[src/rtl/train_route_sequencer.sv]
// Route phase sequencer: steps Selector through 16 phases, debounces Y to advance,
// drives the TIMER dwell flag for timed phases and latches a watchdog fault.
module train_route_sequencer #(
    parameter int unsigned DWELL_CYCLES = 50_000_000,
    parameter int unsigned DEBOUNCE     = 4,
    parameter int unsigned TIMEOUT      = 500_000_000
) (
    input  logic       CLK,
    input  logic       RESET,
    input  logic       Start,
    input  logic       Stop,
    input  logic       Fault_Clr,
    input  logic       Y,
    output logic [3:0] Selector,
    output logic       Enable,
    output logic       TIMER,
    output logic       Phase_Done,
    output logic       Lap,
    output logic       Busy,
    output logic       Fault
);

    typedef enum logic [2:0] {
        S_IDLE,
        S_ARM,
        S_WAIT,
        S_ADVANCE,
        S_FAULT
    } state_t;

    localparam logic [31:0] DWELL_LAST   = 32'(DWELL_CYCLES - 1);
    localparam logic [31:0] TIMEOUT_LAST = 32'(TIMEOUT - 1);
    localparam logic [7:0]  DEB_LIMIT    = 8'(DEBOUNCE);

    state_t      state_q, state_d;
    logic [3:0]  selector_q, selector_d;
    logic        enable_q, enable_d;
    logic        timer_q, timer_d;
    logic        phase_done_q, phase_done_d;
    logic        lap_q, lap_d;
    logic        busy_q, busy_d;
    logic        fault_q, fault_d;
    logic [31:0] dwell_q, dwell_d;
    logic [7:0]  deb_q, deb_d;
    logic [31:0] wd_q, wd_d;

    logic        timed_phase;
    logic        wd_expire;
    logic        deb_done;
    logic [7:0]  deb_inc;

    assign timed_phase = (selector_q >= 4'd2) && (selector_q <= 4'd5);
    assign deb_inc     = deb_q + 8'd1;

    // All *_d values describe the state being entered, so outputs stay registered.
    always_comb begin
        state_d      = state_q;
        selector_d   = selector_q;
        enable_d     = 1'b0;
        timer_d      = 1'b0;
        phase_done_d = 1'b0;
        lap_d        = 1'b0;
        busy_d       = 1'b0;
        fault_d      = 1'b0;
        dwell_d      = dwell_q;
        deb_d        = deb_q;
        wd_d         = wd_q;
        wd_expire    = 1'b0;
        deb_done     = 1'b0;

        case (state_q)
            S_IDLE: begin
                selector_d = 4'd0;
                dwell_d    = '0;
                deb_d      = '0;
                wd_d       = '0;
                if (Start) begin
                    state_d  = S_ARM;
                    enable_d = 1'b1;
                    busy_d   = 1'b1;
                end
            end
            S_ARM: begin
                dwell_d = '0;
                deb_d   = '0;
                wd_d    = '0;
                busy_d  = 1'b1;
                state_d = S_WAIT;
            end
            S_WAIT: begin
                busy_d   = 1'b1;
                deb_d    = Y ? deb_inc : 8'd0;
                deb_done = Y && (deb_inc == DEB_LIMIT);
                if (timed_phase) begin
                    dwell_d = dwell_q + 32'd1;
                    timer_d = timer_q | (dwell_q == DWELL_LAST);
                end else begin
                    wd_d      = wd_q + 32'd1;
                    wd_expire = (wd_q == TIMEOUT_LAST);
                end
                if (wd_expire) begin
                    state_d = S_FAULT;
                    fault_d = 1'b1;
                    busy_d  = 1'b0;
                    timer_d = 1'b0;
                end else if (deb_done) begin
                    state_d      = S_ADVANCE;
                    phase_done_d = 1'b1;
                    lap_d        = (selector_q == 4'd15);
                end
            end
            S_ADVANCE: begin
                state_d    = S_ARM;
                selector_d = selector_q + 4'd1;
                enable_d   = 1'b1;
                busy_d     = 1'b1;
            end
            S_FAULT: begin
                fault_d = 1'b1;
                if (Fault_Clr) begin
                    state_d    = S_IDLE;
                    fault_d    = 1'b0;
                    selector_d = 4'd0;
                end
            end
            default: begin
                state_d    = S_IDLE;
                selector_d = 4'd0;
            end
        endcase

        // Stop outranks everything but FAULT; in IDLE it also masks Start.
        if (Stop && (state_q != S_FAULT)) begin
            state_d      = S_IDLE;
            selector_d   = 4'd0;
            enable_d     = 1'b0;
            timer_d      = 1'b0;
            phase_done_d = 1'b0;
            lap_d        = 1'b0;
            busy_d       = 1'b0;
            fault_d      = 1'b0;
            dwell_d      = '0;
            deb_d        = '0;
            wd_d         = '0;
        end
    end

    always_ff @(posedge CLK) begin
        if (RESET) begin
            state_q      <= S_IDLE;
            selector_q   <= '0;
            enable_q     <= 1'b0;
            timer_q      <= 1'b0;
            phase_done_q <= 1'b0;
            lap_q        <= 1'b0;
            busy_q       <= 1'b0;
            fault_q      <= 1'b0;
            dwell_q      <= '0;
            deb_q        <= '0;
            wd_q         <= '0;
        end else begin
            state_q      <= state_d;
            selector_q   <= selector_d;
            enable_q     <= enable_d;
            timer_q      <= timer_d;
            phase_done_q <= phase_done_d;
            lap_q        <= lap_d;
            busy_q       <= busy_d;
            fault_q      <= fault_d;
            dwell_q      <= dwell_d;
            deb_q        <= deb_d;
            wd_q         <= wd_d;
        end
    end

    assign Selector   = selector_q;
    assign Enable     = enable_q;
    assign TIMER      = timer_q;
    assign Phase_Done = phase_done_q;
    assign Lap        = lap_q;
    assign Busy       = busy_q;
    assign Fault      = fault_q;

endmodule

[config.mk]
export PLATFORM = asap7
export DESIGN_NAME = train_route_sequencer
export DESIGN_NICKNAME = d
export VERILOG_FILES = /design/src/rtl/train_route_sequencer.sv
export SDC_FILE = /design/constraint.sdc
export NUM_CORES = 1
export LEC_CHECK = 0
export ABC_AREA = 1
export BUFFER_PORTS_ARGS = -buffer_cell BUFx4_ASAP7_75t_R
export CAP_MARGIN = 5
export CORE_MARGIN = 1
export CORE_UTILIZATION = 55
export CORNER = WC
export DETAILED_ROUTE_END_ITERATION = 12
export PLACE_DENSITY_LB_ADDON = 0.2
export SLEW_MARGIN = 20
export SYNTH_ARGS = -nofsm -noshare
export SYNTH_HDL_FRONTEND = slang
export SYNTH_SLANG_ARGS = --single-unit
export TNS_END_PERCENT = 1
[constraint.sdc]
# times in ps, capacitances in fF
create_clock -name CLK -period 450 [get_ports CLK]
set_input_delay 112.5 -clock CLK [delete_from_list [all_inputs] [get_ports CLK]]
set_output_delay 112.5 -clock CLK [all_outputs]
set_load 0.5 [all_outputs]
* Word level (Yosys, flattened, before mapping)
Cells that the tools add are included.
** Cells by class
- Bitwise logic cells :: 5
- Equality and inequality tests :: 14
- Reduce and logical (&&, ||, !) cells :: 16
- $add $sub $neg :: 4
- Mux-type cells :: 23
- Magnitude comparators :: 2
** Operators with widths (count)
- $pmux 32 s2 :: 2
- $add 32x1->32 const B :: 2
- $mux 32 :: 2
- $eq 32x26->1 const B :: 1
- $eq 32x29->1 const B :: 1
- $pmux 8 s2 :: 1
- $pmux 3 s5 :: 1
- $mux 3 :: 4
- $pmux 4 s3 :: 1
- $reduce_or 5->1 :: 2
- $add 8x1->8 const B :: 1
- $eq 8x3->1 const B :: 1
- $mux 8 :: 1
- $ne 2x2->1 const B :: 4
- $reduce_or 2->1 :: 4
- $mux 1 :: 7
- $eq 3x2->1 const B :: 2
- $ne 3x3->1 const B :: 2
- $reduce_and 2->1 :: 3
- $add 4x1->4 const B :: 1
- $eq 4x4->1 const B :: 1
- $ge 4x2->1 const B :: 1
- $le 4x3->1 const B :: 1
- $mux 4 :: 1
- other kinds (11) :: 17
** Storage, ports and cells
- Input port bits :: 6
- Bits in registers :: 85

* Logic depth before layout (Yosys ltp)
Gate-level depths: netlist of the first run.
- Depth after elaboration :: 6
- Gate-level depth with buffers :: 10
- Depth with buffers taken out :: 9

* Worst setup path before layout of the first run
No wires, ideal clock.
- Path kind :: flip-flop to flip-flop
- Start point :: register state_q[1]
- End point :: register wd_q[15]
- Stages on the path, launching flop included :: 10
- Data arrival time :: 414.4 ps
- Setup slack :: 7.3 ps
- Setup time :: 28.3 ps
- Clock period less this slack :: 442.7 ps
- Data required time :: 421.7 ps
- Path through :: DFFHQNx1 > INVx2 > AND3x1 > BUFx6f > AOI21x1 > INVx4 > NOR2x2 > NAND2x2 > OA21x2 > OA21x2
** Between the ends
- Cells in the longest elaborated chain, start to end :: 4
** Ends and longest elaborated chain
- start, declared :: line 35 : state_t state_q, state_d;
- start signal, assigned :: line 162 : state_q <= state_d;
- $eq 3x1->1 / $logic_not 3->1 (equally long branches) :: line 71 : case (state_q)
- $reduce_or 2->1 (no line)
- $reduce_bool 2->1 (no line)
- $reduce_and 2->1 (no line)
- end signal, assigned :: line 172 : wd_q <= wd_d;
- end, declared :: line 45 : logic [31:0] wd_q, wd_d;
Several ways; a longest one is shown, not always the timed one.
A chain may end at the register's enable or synchronous reset.

* Final worst setup path of the first run
- Start point :: register selector_q[2], in the netlist Selector[2]
- End point :: register dwell_q[29]
** Between the ends
- Cells in the longest elaborated chain, start to end :: 4
** Ends and longest elaborated chain
- start, declared :: line 36 : logic [3:0] selector_q, selector_d;
- start signal, assigned :: line 163 : selector_q <= selector_d;
- $ge 4x2->1 / $le 4x3->1 (equally long branches) :: line 52 : assign timed_phase = (selector_q >= 4'd2) && (selector_q <= 4'd5);
- $logic_and 1x1->1 * :: line 52
- $ne 2x2->1 (no line) *
- $reduce_and 2->1 (no line) *
- end signal, assigned :: line 170 : dwell_q <= dwell_d;
- end, declared :: line 43 : logic [31:0] dwell_q, dwell_d;
Every way passes the cells marked *; elsewhere a longest branch is shown, timed or not.

==> results of run 1 <==
-- sequential cells by signal, summed over array words and instances, names as in the netlist --
signal,count
Busy,1
TIMER,1
Lap,1
dwell_q,32
Fault,1
state_q,3
Phase_Done,1
Enable,1
wd_q,32
deb_q,8
Selector,4
-- through the flow --
stage | cell area, µm² | TNS [ps] | worst slack (ps) | cells
4_1_cts | 84.8 | 0 | 3.15 | 800
3_3_place_gp | 82.6 | 0 | 13.4 | 785
2_1_floorplan | 78.3 | 0 | 7.28 | 679
6_report | 85.3 | 0 | 2.24 | 803
3_5_place_dp | 82.6 | 0 | 3.44 | 785
5_1_grt | 85.3 | -50.4 | -14.6 | 803
-- power by group --
part / switching (µW) / internal, µW
Clock: 62.5 / 57.8
Sequential: 0.285 / 175
Combinational: 5.29 / 4.19
Total: 68.1 / 237
-- repair_timing --
action                     4_1_cts  5_1_grt
setup endpoints to repair        3       16
pin swaps                        1        2
setup buffers                    0        3
resized for setup                1        5
-- how the worst max path moves through the flow --
stage	from	end	slack, ps	cells past startpoint
global route	state_q[0]	wd_q[23]	-15	9
global placement	Selector[2]	dwell_q[20]	13	10
floorplan	state_q[1]	wd_q[15]	7	9
finish	Selector[2]	dwell_q[29]	2	10
detailed placement	Selector[2]	dwell_q[20]	3	10
CTS	Selector[2]	dwell_q[22]	3	8
-- final cells by class --
cell class	instances	area (µm²)	share of cell area
Sequential cell	85	24.8	0.290
Timing Repair Buffer	41	3.48	0.0408
Tap cell	86	2.51	0.0294
Multi-Input combinational cell	470	47.7	0.559
Clock inverter	3	0.496	0.00581
Clock buffer	12	1.63	0.0191
Inverter	106	4.74	0.0555
-- worst max-delay path, delay by kind of cell, from the launching register on --
| kind | cells | cell delay [ps] |
|---|---|---|
| and+or+nand+nor | 7 | 208 |
| DFF | 1 | 103 |
| AOI/OAI and AO/OA | 1 | 23 |
| buffers and inverters | 2 | 90 |
-- metal layers --
metal | GRT usage | vias to the layer above | part of all wire
M2 | 0.188 | 2843 | 0.40
M1 | - | 2243 | -
M4 | 0.0183 | 29 | 0.051
M5 | 0.0302 | 0 | 0.026
M7 | 0 | - | 0
M3 | 0.182 | 155 | 0.52
M6 | 0 | 0 | 0
-- cells in the mapped netlist --
library cell / number
NOR2x1_ASAP7_75t_R: 108
INVx1_ASAP7_75t_R: 103
NAND2x1_ASAP7_75t_R: 91
DFFHQNx1_ASAP7_75t_R: 85
AND3x1_ASAP7_75t_R: 48
AND2x2_ASAP7_75t_R: 41
OAI21x1_ASAP7_75t_R: 29
AOI21x1_ASAP7_75t_R: 28
AO21x1_ASAP7_75t_R: 19
NOR3x1_ASAP7_75t_R: 19
BUFx2_ASAP7_75t_R: 16
OA21x2_ASAP7_75t_R: 16
AND4x1_ASAP7_75t_R: 15
NAND3x1_ASAP7_75t_R: 15
OR3x1_ASAP7_75t_R: 14
AOI211x1_ASAP7_75t_R: 6
OA211x2_ASAP7_75t_R: 4
XOR2x2_ASAP7_75t_R: 4
AO32x1_ASAP7_75t_R: 3
AOI221x1_ASAP7_75t_R: 3
INVx2_ASAP7_75t_R: 2
NAND2x2_ASAP7_75t_R: 2
NOR2x2_ASAP7_75t_R: 2
AND5x1_ASAP7_75t_R: 1
BUFx3_ASAP7_75t_R: 1
BUFx6f_ASAP7_75t_R: 1
INVx4_ASAP7_75t_R: 1
OR2x2_ASAP7_75t_R: 1
OR4x1_ASAP7_75t_R: 1
-- logic make-up (layout without fill, tap and decap cells) --
group	Yosys count	after routing	synth area share
AND/OR/NAND/NOR	358	358	0.438
buffers and inverters	124	162	0.0781
XOR/XNOR	4	4	0.00820
AO/OA/AOI/OAI	108	108	0.159
flip-flops	85	85	0.317
==> metrics.md, run 1 <==
| Metric | Value |
|---|---|
| Global-route wire length before repair | 2.19 mm |
| Flip-flop and latch count after synthesis | 85 |
| Portion of synthesized cell area occupied by the leading cell type | 0.317 |
| Number of endpoints failing setup at the final stage | 0 |
| Total clock sinks | 85 |
| Setup skew after layout | 7.73 ps |
| Final Routed Wirelength | 1.32 mm |
| End point of the worst hold path | TIMER |
| All-Layer GR Usage | 0.0862 |
| Slack of the worst reg-to-reg path | 2 ps |
| Worst Path Max Fanout | 7 |
| Estimated wirelength of the detail-placed design | 1.02 mm |
| Worst endpoint required time | 526 ps |
| Fillers | 728 |
| Total power consumption of the routed design | 306 µW |
| Reg clk slew, reported paths | 41 ps |
| Critical register-to-register path endpoint | dwell_q[29] |
| Average wire per cell in the routed design | 1.65 µm |
| Most frequent cells in the layout | NOR2x1_ASAP7_75t_R, INVx1_ASAP7_75t_R, NAND2x1_ASAP7_75t_R |
| Source of the worst register-to-register timing path | Selector[2] |
| DRT antenna net count | 0 |
| Number of antenna cells inserted | 0 |
| Startpoint-to-endpoint class of the critical path | reg2reg |
| Yosys cell types | 29 |
| Worst-Skew Late Latency | 97 ps |
| Number of cells on the worst reg-to-reg path | 10 |
| Max stage delay on crit path | 103 ps |
| Final count of hold timing violations | 0 |
| Quantity of hold-fixing buffers added after cts | 0 |
| Part of the Yosys area used for sequential elements | 0.317 |
| RSZ-0062 raised after global routing | true |
| Number of cells on the worst hold path | 1 |
| Power density over the cells | 3590 mW/mm² |
| Wire length on M4 | 67 µm |
| CTS tree | built |
| Share of the core filled with cells | 0.619 |
| Largest area contributor in the synthesized netlist | DFFHQNx1_ASAP7_75t_R |
| Total grt overflow | 0 |
| Die area | 194 µm² |
| Final critical delay including setup and external delays | 448 ps |
| Type of element capturing the critical path | flop |
| Post-Synthesis Mean Instance Area | 0.115 µm² |
| H-Tree Level Count | 3 |
| Root buf cell | BUFx4_ASAP7_75t_R |
| Post-synthesis to final-layout area growth | 9.04% |
| Crit path launch type | flop |
| Length of routed wiring on M2 | 534 µm |
| Count of max-cap constraint violations | 0 |
| Drt drc | 0 |
| Inserted Clock Buffers | 9 |
| Floorplan core area | 138 µm² |
| Cell area after synthesis | 78.3 µm² |
| Worst-margin pin slew | 170 ps |
| Height of the chip | 13.9 µm |
| Tightest hold margin | 78.7 ps |
| Fraction of final layout cells with drive strength greater than 1 | 0.188 |
| Number of input and output port buffers inserted | 15 |
| Maximum number of pins on one net before global-route repair | 31 |
| Overall die width | 13.9 µm |
| Critical Path Slowest Stage Cell | DFFHQNx1_ASAP7_75t_R |
| Number of placement rows | 43 |
| Largest vdd supply drop | 0.00183 V |
| Via count of the routed design | 5270 |
| Share of the clock period used by the worst path after layout | 0.995 |
| Ports placed on the boundary | 16 |
| Cell Chain, Critical Path | AND2x2 > NOR2x1 > BUFx2 > NAND2x2 > NAND2x1 > BUFx2 > NAND2x1 > OAI21x1 > NAND2x1 > NOR2x1 |
| Detailed-routing iteration count for the pre-antenna-repair pass | 3 |
| Initial DRC Count | 94 |
| Buffer depth of the longest clock path | 2 |
| Post-Syn Instances | 679 |
| Vias in the first global route | 5072 |
| Synth area leaders | DFFHQNx1_ASAP7_75t_R, NOR2x1_ASAP7_75t_R, NAND2x1_ASAP7_75t_R, INVx1_ASAP7_75t_R, AND3x1_ASAP7_75t_R |
| Hold/Removal Path Class | reg2reg |
| Warnings, synthesis | 1 |
| Total leakage power | 0.985 µW |
| Routability-driven placement congestion ratio | 0.514 |
| Syn Nets | 685 |
| Number of nets in the layout | 719 |
| Commonest non-fill, non-tap cell in the layout | NOR2x1_ASAP7_75t_R |
| Cell occurring most often along the worst timing path | NAND2x1_ASAP7_75t_R |
| Starting utilization of the core area | 0.567 |
| Detail-routed via count per cell | 6.56 |
| Critical path arrival | 524 ps |
| Tightest slew margin relative to the limit | 0.468 |
| Hold path startpoint | TIMER |
| Max Clock Freq | 2230 MHz |
| Outcome | finished, final reports clean |
| Slew Limit Fails | 0 |
| Routed length on M3 | 684 µm |
No activity file was read; power rests on OpenSTA's default activity.
==> inputs of run 2 (changes only) <==
--- a/config.mk
+++ b/config.mk
@@ -12,6 +12,7 @@
 export CORE_UTILIZATION = 55
 export CORNER = WC
 export DETAILED_ROUTE_END_ITERATION = 12
+export MAX_ROUTING_LAYER = M5
 export PLACE_DENSITY_LB_ADDON = 0.2
 export SLEW_MARGIN = 20
 export SYNTH_ARGS = -nofsm -noshare
==> run 2 against run 1 <==
Sequential share of layout area fell by 0.059 points. Power is 0.48% higher. Utilization rose by 0.13 points. Clock power about the same. Die area stayed put. First-iteration DRC count increased by 6.4%. Largest cell class unchanged.
==> metrics.md, run 2 (same netlist as run 1, synthesis figures left out) <==
| Metric | Value |
|---|---|
| Final count of hold timing violations | 0 |
| Tightest slew margin relative to the limit | 0.448 |
| Post-synthesis to final-layout area growth | 9.26% |
| DRT antenna net count | 0 |
| Largest vdd supply drop | 0.00210 V |
| Number of placement rows | 43 |
| Maximum number of pins on one net before global-route repair | 29 |
| Worst-margin pin slew | 177 ps |
| Total clock sinks | 85 |
| Routed length on M3 | 763 µm |
| RSZ-0062 raised after global routing | true |
| Global-route wire length before repair | 2.33 mm |
| Detailed-routing iteration count for the pre-antenna-repair pass | 3 |
| Max Clock Freq | 2310 MHz |
| Max stage delay on crit path | 103 ps |
| Fraction of final layout cells with drive strength greater than 1 | 0.187 |
| Cell Chain, Critical Path | INVx1 > AO21x1 > AOI21x1 > BUFx3 > NAND3x1 > INVx1 > NAND2x1 > AOI21x1 > OA21x2 |
| Via count of the routed design | 5362 |
| Root buf cell | BUFx4_ASAP7_75t_R |
| Crit path launch type | flop |
| Setup skew after layout | 7.36 ps |
| Final Routed Wirelength | 1.39 mm |
| H-Tree Level Count | 3 |
| Detail-routed via count per cell | 6.64 |
| Critical Path Slowest Stage Cell | DFFHQNx1_ASAP7_75t_R |
| Height of the chip | 13.9 µm |
| Ports placed on the boundary | 16 |
| Drt drc | 0 |
| Length of routed wiring on M2 | 530 µm |
| Final cell count without fillers | 807 |
| CTS tree | built |
| Starting utilization of the core area | 0.567 |
| Power density over the cells | 3600 mW/mm² |
| Overall die width | 13.9 µm |
| Worst endpoint required time | 527 ps |
| Final critical delay including setup and external delays | 432 ps |
| Sum of buffers and inverters on the critical path | 3 |
| Slew Limit Fails | 0 |
| Routability-driven placement congestion ratio | 0.585 |
| Number of input and output port buffers inserted | 15 |
| Most frequent cells in the layout | NOR2x1_ASAP7_75t_R, INVx1_ASAP7_75t_R, NAND2x1_ASAP7_75t_R |
| Startpoint-to-endpoint class of the critical path | reg2reg |
| Critical path arrival | 509 ps |
| Worst slack at placement | 4.86 ps |
| Commonest non-fill, non-tap cell in the layout | NOR2x1_ASAP7_75t_R |
| Number of nets in the layout | 722 |
| Cells after DPL | 786 |
| Hold/Removal Path Class | reg2reg |
| Total grt overflow | 0 |
| Die area | 194 µm² |
| Type of element capturing the critical path | flop |
| All-Layer GR Usage | 0.119 |
| Outcome | finished, final reports clean |
| Number of antenna cells inserted | 0 |
| Number of endpoints failing setup at the final stage | 0 |
| Worst-Skew Late Latency | 97 ps |
| Vias in the first global route | 5195 |
| Average wire per cell in the routed design | 1.72 µm |
| Worst Path Max Fanout | 5 |
| Biggest regs | dwell_q x32, wd_q x32, deb_q x8 |
| Floorplan core area | 138 µm² |
| Buffer depth of the longest clock path | 2 |
| Estimated wirelength of the detail-placed design | 1.08 mm |
| Inserted Clock Buffers | 9 |
| Slack of the critical path | 18.0 ps |
| Share of the clock period used by the worst path after layout | 0.960 |
| Wire length on M4 | 69 µm |
| Total leakage power | 0.997 µW |
| Initial DRC Count | 100 |
| Count of max-cap constraint violations | 0 |
| Sum of negative setup slack | 0 ps |
| Top Family by Delay on Critical Path | compound AO/OA/AOI/OAI gates |
| Reg clk slew, reported paths | 43 ps |
-- run 2: changes by cell type in the layout (fill, tap and decap cells not counted), sizes merged --
cell / previous run / this run
BUF: 53 / 55
INV: 108 / 109
NAND2: 93 / 94
-- run 2: what timing repair did --
item                       CTS  global route
setup buffers                0             4
gates resized for setup      0             4
hold buffers                 0             0
setup endpoints to repair    0            14
-- run 2: metrics by stage --
step	total power, µW	cell area, µm²	utilization	hold WS (ps)
3_3_place_gp	193	82.8	0.600	80.3
6_report	308	85.5	0.620	78.7
3_5_place_dp	194	82.8	0.600	79.6
2_1_floorplan	191	78.3	-	75.8
5_1_grt	315	85.5	0.620	77.4
4_1_cts	309	85.0	0.616	79.6
-- run 2: report_power, final --
group,total (µW),switching (µW),internal [µW]
logic,10.4,5.41,4.19
clock network,122,65.0,56.7
registers,176,0.280,175
total,308,70.7,236
-- run 2: layer usage --
metal  global-route usage  share of wire  vias to the layer above
M2                  0.193           0.38                     2919
M6                      -              0                        0
M5                 0.0218          0.019                        0
M1                      -              -                     2252
M3                  0.205           0.55                      167
M7                      -              0                        -
M4                 0.0189          0.050                       24
-- run 2: worst paths after layout --
check | start | end | slack [ps] | cells after the start
hold / removal | TIMER | TIMER | 79 | 1
setup / recovery | state_q[0] | wd_q[20] | 18 | 9
hold reg to reg | TIMER | TIMER | 79 | 1
setup reg to reg | state_q[0] | wd_q[20] | 18 | 9
-- run 2: area by class of cell --
type	count	area [µm²]
Multi-Input combinational cell	471	47.5
Inverter	106	4.74
Clock inverter	4	0.627
Fill cell	745	52.4
Sequential cell	85	24.8
Clock buffer	12	1.59
Tap cell	86	2.51
Timing Repair Buffer	43	3.75
==> inputs of run 3 (changes only) <==
--- a/config.mk
+++ b/config.mk
@@ -6,12 +6,13 @@
 export NUM_CORES = 1
 export LEC_CHECK = 0
 export ABC_AREA = 1
-export BUFFER_PORTS_ARGS = -buffer_cell BUFx4_ASAP7_75t_R
 export CAP_MARGIN = 5
 export CORE_MARGIN = 1
 export CORE_UTILIZATION = 55
 export CORNER = WC
+export CTS_CLUSTER_DIAMETER = 5
 export DETAILED_ROUTE_END_ITERATION = 12
+export DONT_BUFFER_PORTS = 1
 export MAX_ROUTING_LAYER = M5
 export PLACE_DENSITY_LB_ADDON = 0.2
 export SLEW_MARGIN = 20
==> constraint.sdc (replaced) <==
# times in ps, capacitances in fF
create_clock -name CLK -period 450 [get_ports CLK]
set_input_delay 90 -clock CLK [delete_from_list [all_inputs] [get_ports CLK]]
set_output_delay 90 -clock CLK [all_outputs]
set_load 0.5 [all_outputs]
==> run 3 against run 2 <==
First-iteration DRC count is 38% lower. Wire length is 1.7% lower. Die area stayed put. Largest power group unchanged. Fmax is 1.6% lower. Clock power is 15% higher. Global-route usage is 0.31 points lower. Worst setup slack worse by 7.2 ps. Utilization is 0.66 points lower. Via count is 0.84% lower.
==> metrics.md, run 3 (same netlist as run 1, synthesis figures left out) <==
| Metric | Value |
|---|---|
| Initial DRC Count | 62 |
| Number of input and output port buffers inserted | 0 |
| Starting utilization of the core area | 0.567 |
| Via count of the routed design | 5317 |
| Power density over the cells | 3840 mW/mm² |
| Total clock sinks | 85 |
| Number of endpoints failing setup at the final stage | 0 |
| RSZ-0062 raised after global routing | true |
| Buffer depth of the longest clock path | 2 |
| CTS tree | built |
| Floorplan core area | 138 µm² |
| Worst endpoint required time | 525 ps |
| Sum of negative setup slack | 0 ps |
| Outcome | finished, final reports clean |
| Most frequent cells in the layout | NOR2x1_ASAP7_75t_R, INVx1_ASAP7_75t_R, NAND2x1_ASAP7_75t_R |
| Vias in the first global route | 5006 |
| Routability-driven placement congestion ratio | 0.562 |
| Share of the core filled with cells | 0.613 |
| DRT antenna net count | 0 |
| Global-route wire length before repair | 2.25 mm |
| Maximum number of pins on one net before global-route repair | 34 |
| Final Routed Wirelength | 1.37 mm |
| Slack of the worst reg-to-reg path | 11 ps |
| H-Tree Level Count | 3 |
| Post-synthesis to final-layout area growth | 8.10% |
| Max Clock Freq | 2280 MHz |
| Detail-routed via count per cell | 6.70 |
| Fillers | 740 |
| Tightest hold margin | 17.1 ps |
| Worst Path Max Fanout | 5 |
| Die area | 194 µm² |
| Total grt overflow | 0 |
| Multi-input combinational cell area | 47.6 µm² |
| Height of the chip | 13.9 µm |
| Final count of hold timing violations | 0 |
| Detailed-routing iteration count for the pre-antenna-repair pass | 4 |
| Slew Limit Fails | 0 |
| Commonest non-fill, non-tap cell in the layout | NOR2x1_ASAP7_75t_R |
| Overall die width | 13.9 µm |
| Number of nets in the layout | 709 |
| Number of antenna cells inserted | 0 |
| Drt drc | 0 |
| Startpoint-to-endpoint class of the critical path | reg2reg |
| Storage cell area | 24.8 µm² |
| Root buf cell | BUFx4_ASAP7_75t_R |
| Fraction of final layout cells with drive strength greater than 1 | 0.172 |
| Number of placement rows | 43 |
| Hold/Removal Path Class | in2reg |
| Count of max-cap constraint violations | 0 |
| Largest vdd supply drop | 0.00251 V |
| Critical path arrival | 514 ps |
| Crit path launch type | flop |
| Type of element capturing the critical path | flop |
| Final critical delay including setup and external delays | 439 ps |
| Worst-Skew Late Latency | 98 ps |
| Inserted Clock Buffers | 9 |
| Share of the clock period used by the worst path after layout | 0.976 |
| Estimated wirelength of the detail-placed design | 1.05 mm |
| All-Layer GR Usage | 0.116 |
| Biggest regs | dwell_q x32, wd_q x32, deb_q x8 |
| Worst-margin pin slew | 160 ps |
| Tightest slew margin relative to the limit | 0.499 |
| Setup skew after layout | 8.28 ps |
| Total leakage power | 0.958 µW |
| Reg clk slew, reported paths | 41 ps |
| Average wire per cell in the routed design | 1.72 µm |
| Ports placed on the boundary | 16 |
[run 3: changes by cell type in the layout (fill, tap and decap cells not counted), moves of 2 or more]
cell and change:
BUFx4_ASAP7_75t_R -15, INVx3_ASAP7_75t_R +2, BUFx4f_ASAP7_75t_R -2, INVx5_ASAP7_75t_R -2
[run 3: what timing repair did]
item                                   CTS  global route
gates cloned                             0             1
resized for setup                        0             2
setup buffers                            0             2
pin swaps                                1             2
setup endpoints to repair                1            13
endpoints found under the hold margin    0             1
hold buffers                             0             1
[run 3: power by group]
| part | total (µW) | internal (µW) | switching (µW) |
|---|---|---|---|
| combinational | 9.02 | 3.26 | 5.06 |
| clock | 140 | 74.3 | 65.7 |
| sequential | 176 | 175 | 0.265 |
[run 3: per-stage QoR]
step	worst slack (ps)	cells	power, µW	area (µm²)
final	10.8	794	325	84.6
after global routing	-8.56	794	332	84.6
after global placement	13.3	774	192	81.6
after floorplan	7.28	679	191	78.3
after CTS	6.62	790	325	84.1
after detailed placement	4.09	774	192	81.6
[run 3: area by class of cell]
type	count	area share
clock buffers	12	0.0236
clock inverters	4	0.00672
inverters	106	0.0558
multi-input cells	471	0.563
flip-flops and latches	85	0.293
well taps	86	0.0296
repair buffers	30	0.0286
[run 3: layer usage]
layer	vias up	wire [µm]	track usage
M7	-	0	-
M6	0	0	-
M5	0	22	0.0167
M4	23	77	0.0265
M3	173	743	0.197
M2	2896	523	0.188
M1	2225	-	-
[run 3: critical path, cell delays in order, from the launching register on]
cell and delay, ps:
DFFHQNx1_ASAP7_75t_R 97, AND2x2_ASAP7_75t_R 44, NOR2x1_ASAP7_75t_R 24, BUFx3_ASAP7_75t_R 36
NAND2x2_ASAP7_75t_R 24, NAND2x1_ASAP7_75t_R 49, BUFx2_ASAP7_75t_R 54, NAND2x1_ASAP7_75t_R 27
OAI21x1_ASAP7_75t_R 25, NAND2x1_ASAP7_75t_R 19, NOR2x1_ASAP7_75t_R 17
[run 3: path summary, 6_finish.rpt]
| kind | start | depth (start not counted) | endpoint |
|---|---|---|---|
| worst max-delay path | Selector[1] | 10 | dwell_q[29] |
| worst min-delay path | Stop | 3 | deb_q[6] |
| worst min register to register | TIMER | 1 | TIMER |
| worst max register to register | Selector[1] | 10 | dwell_q[29] |
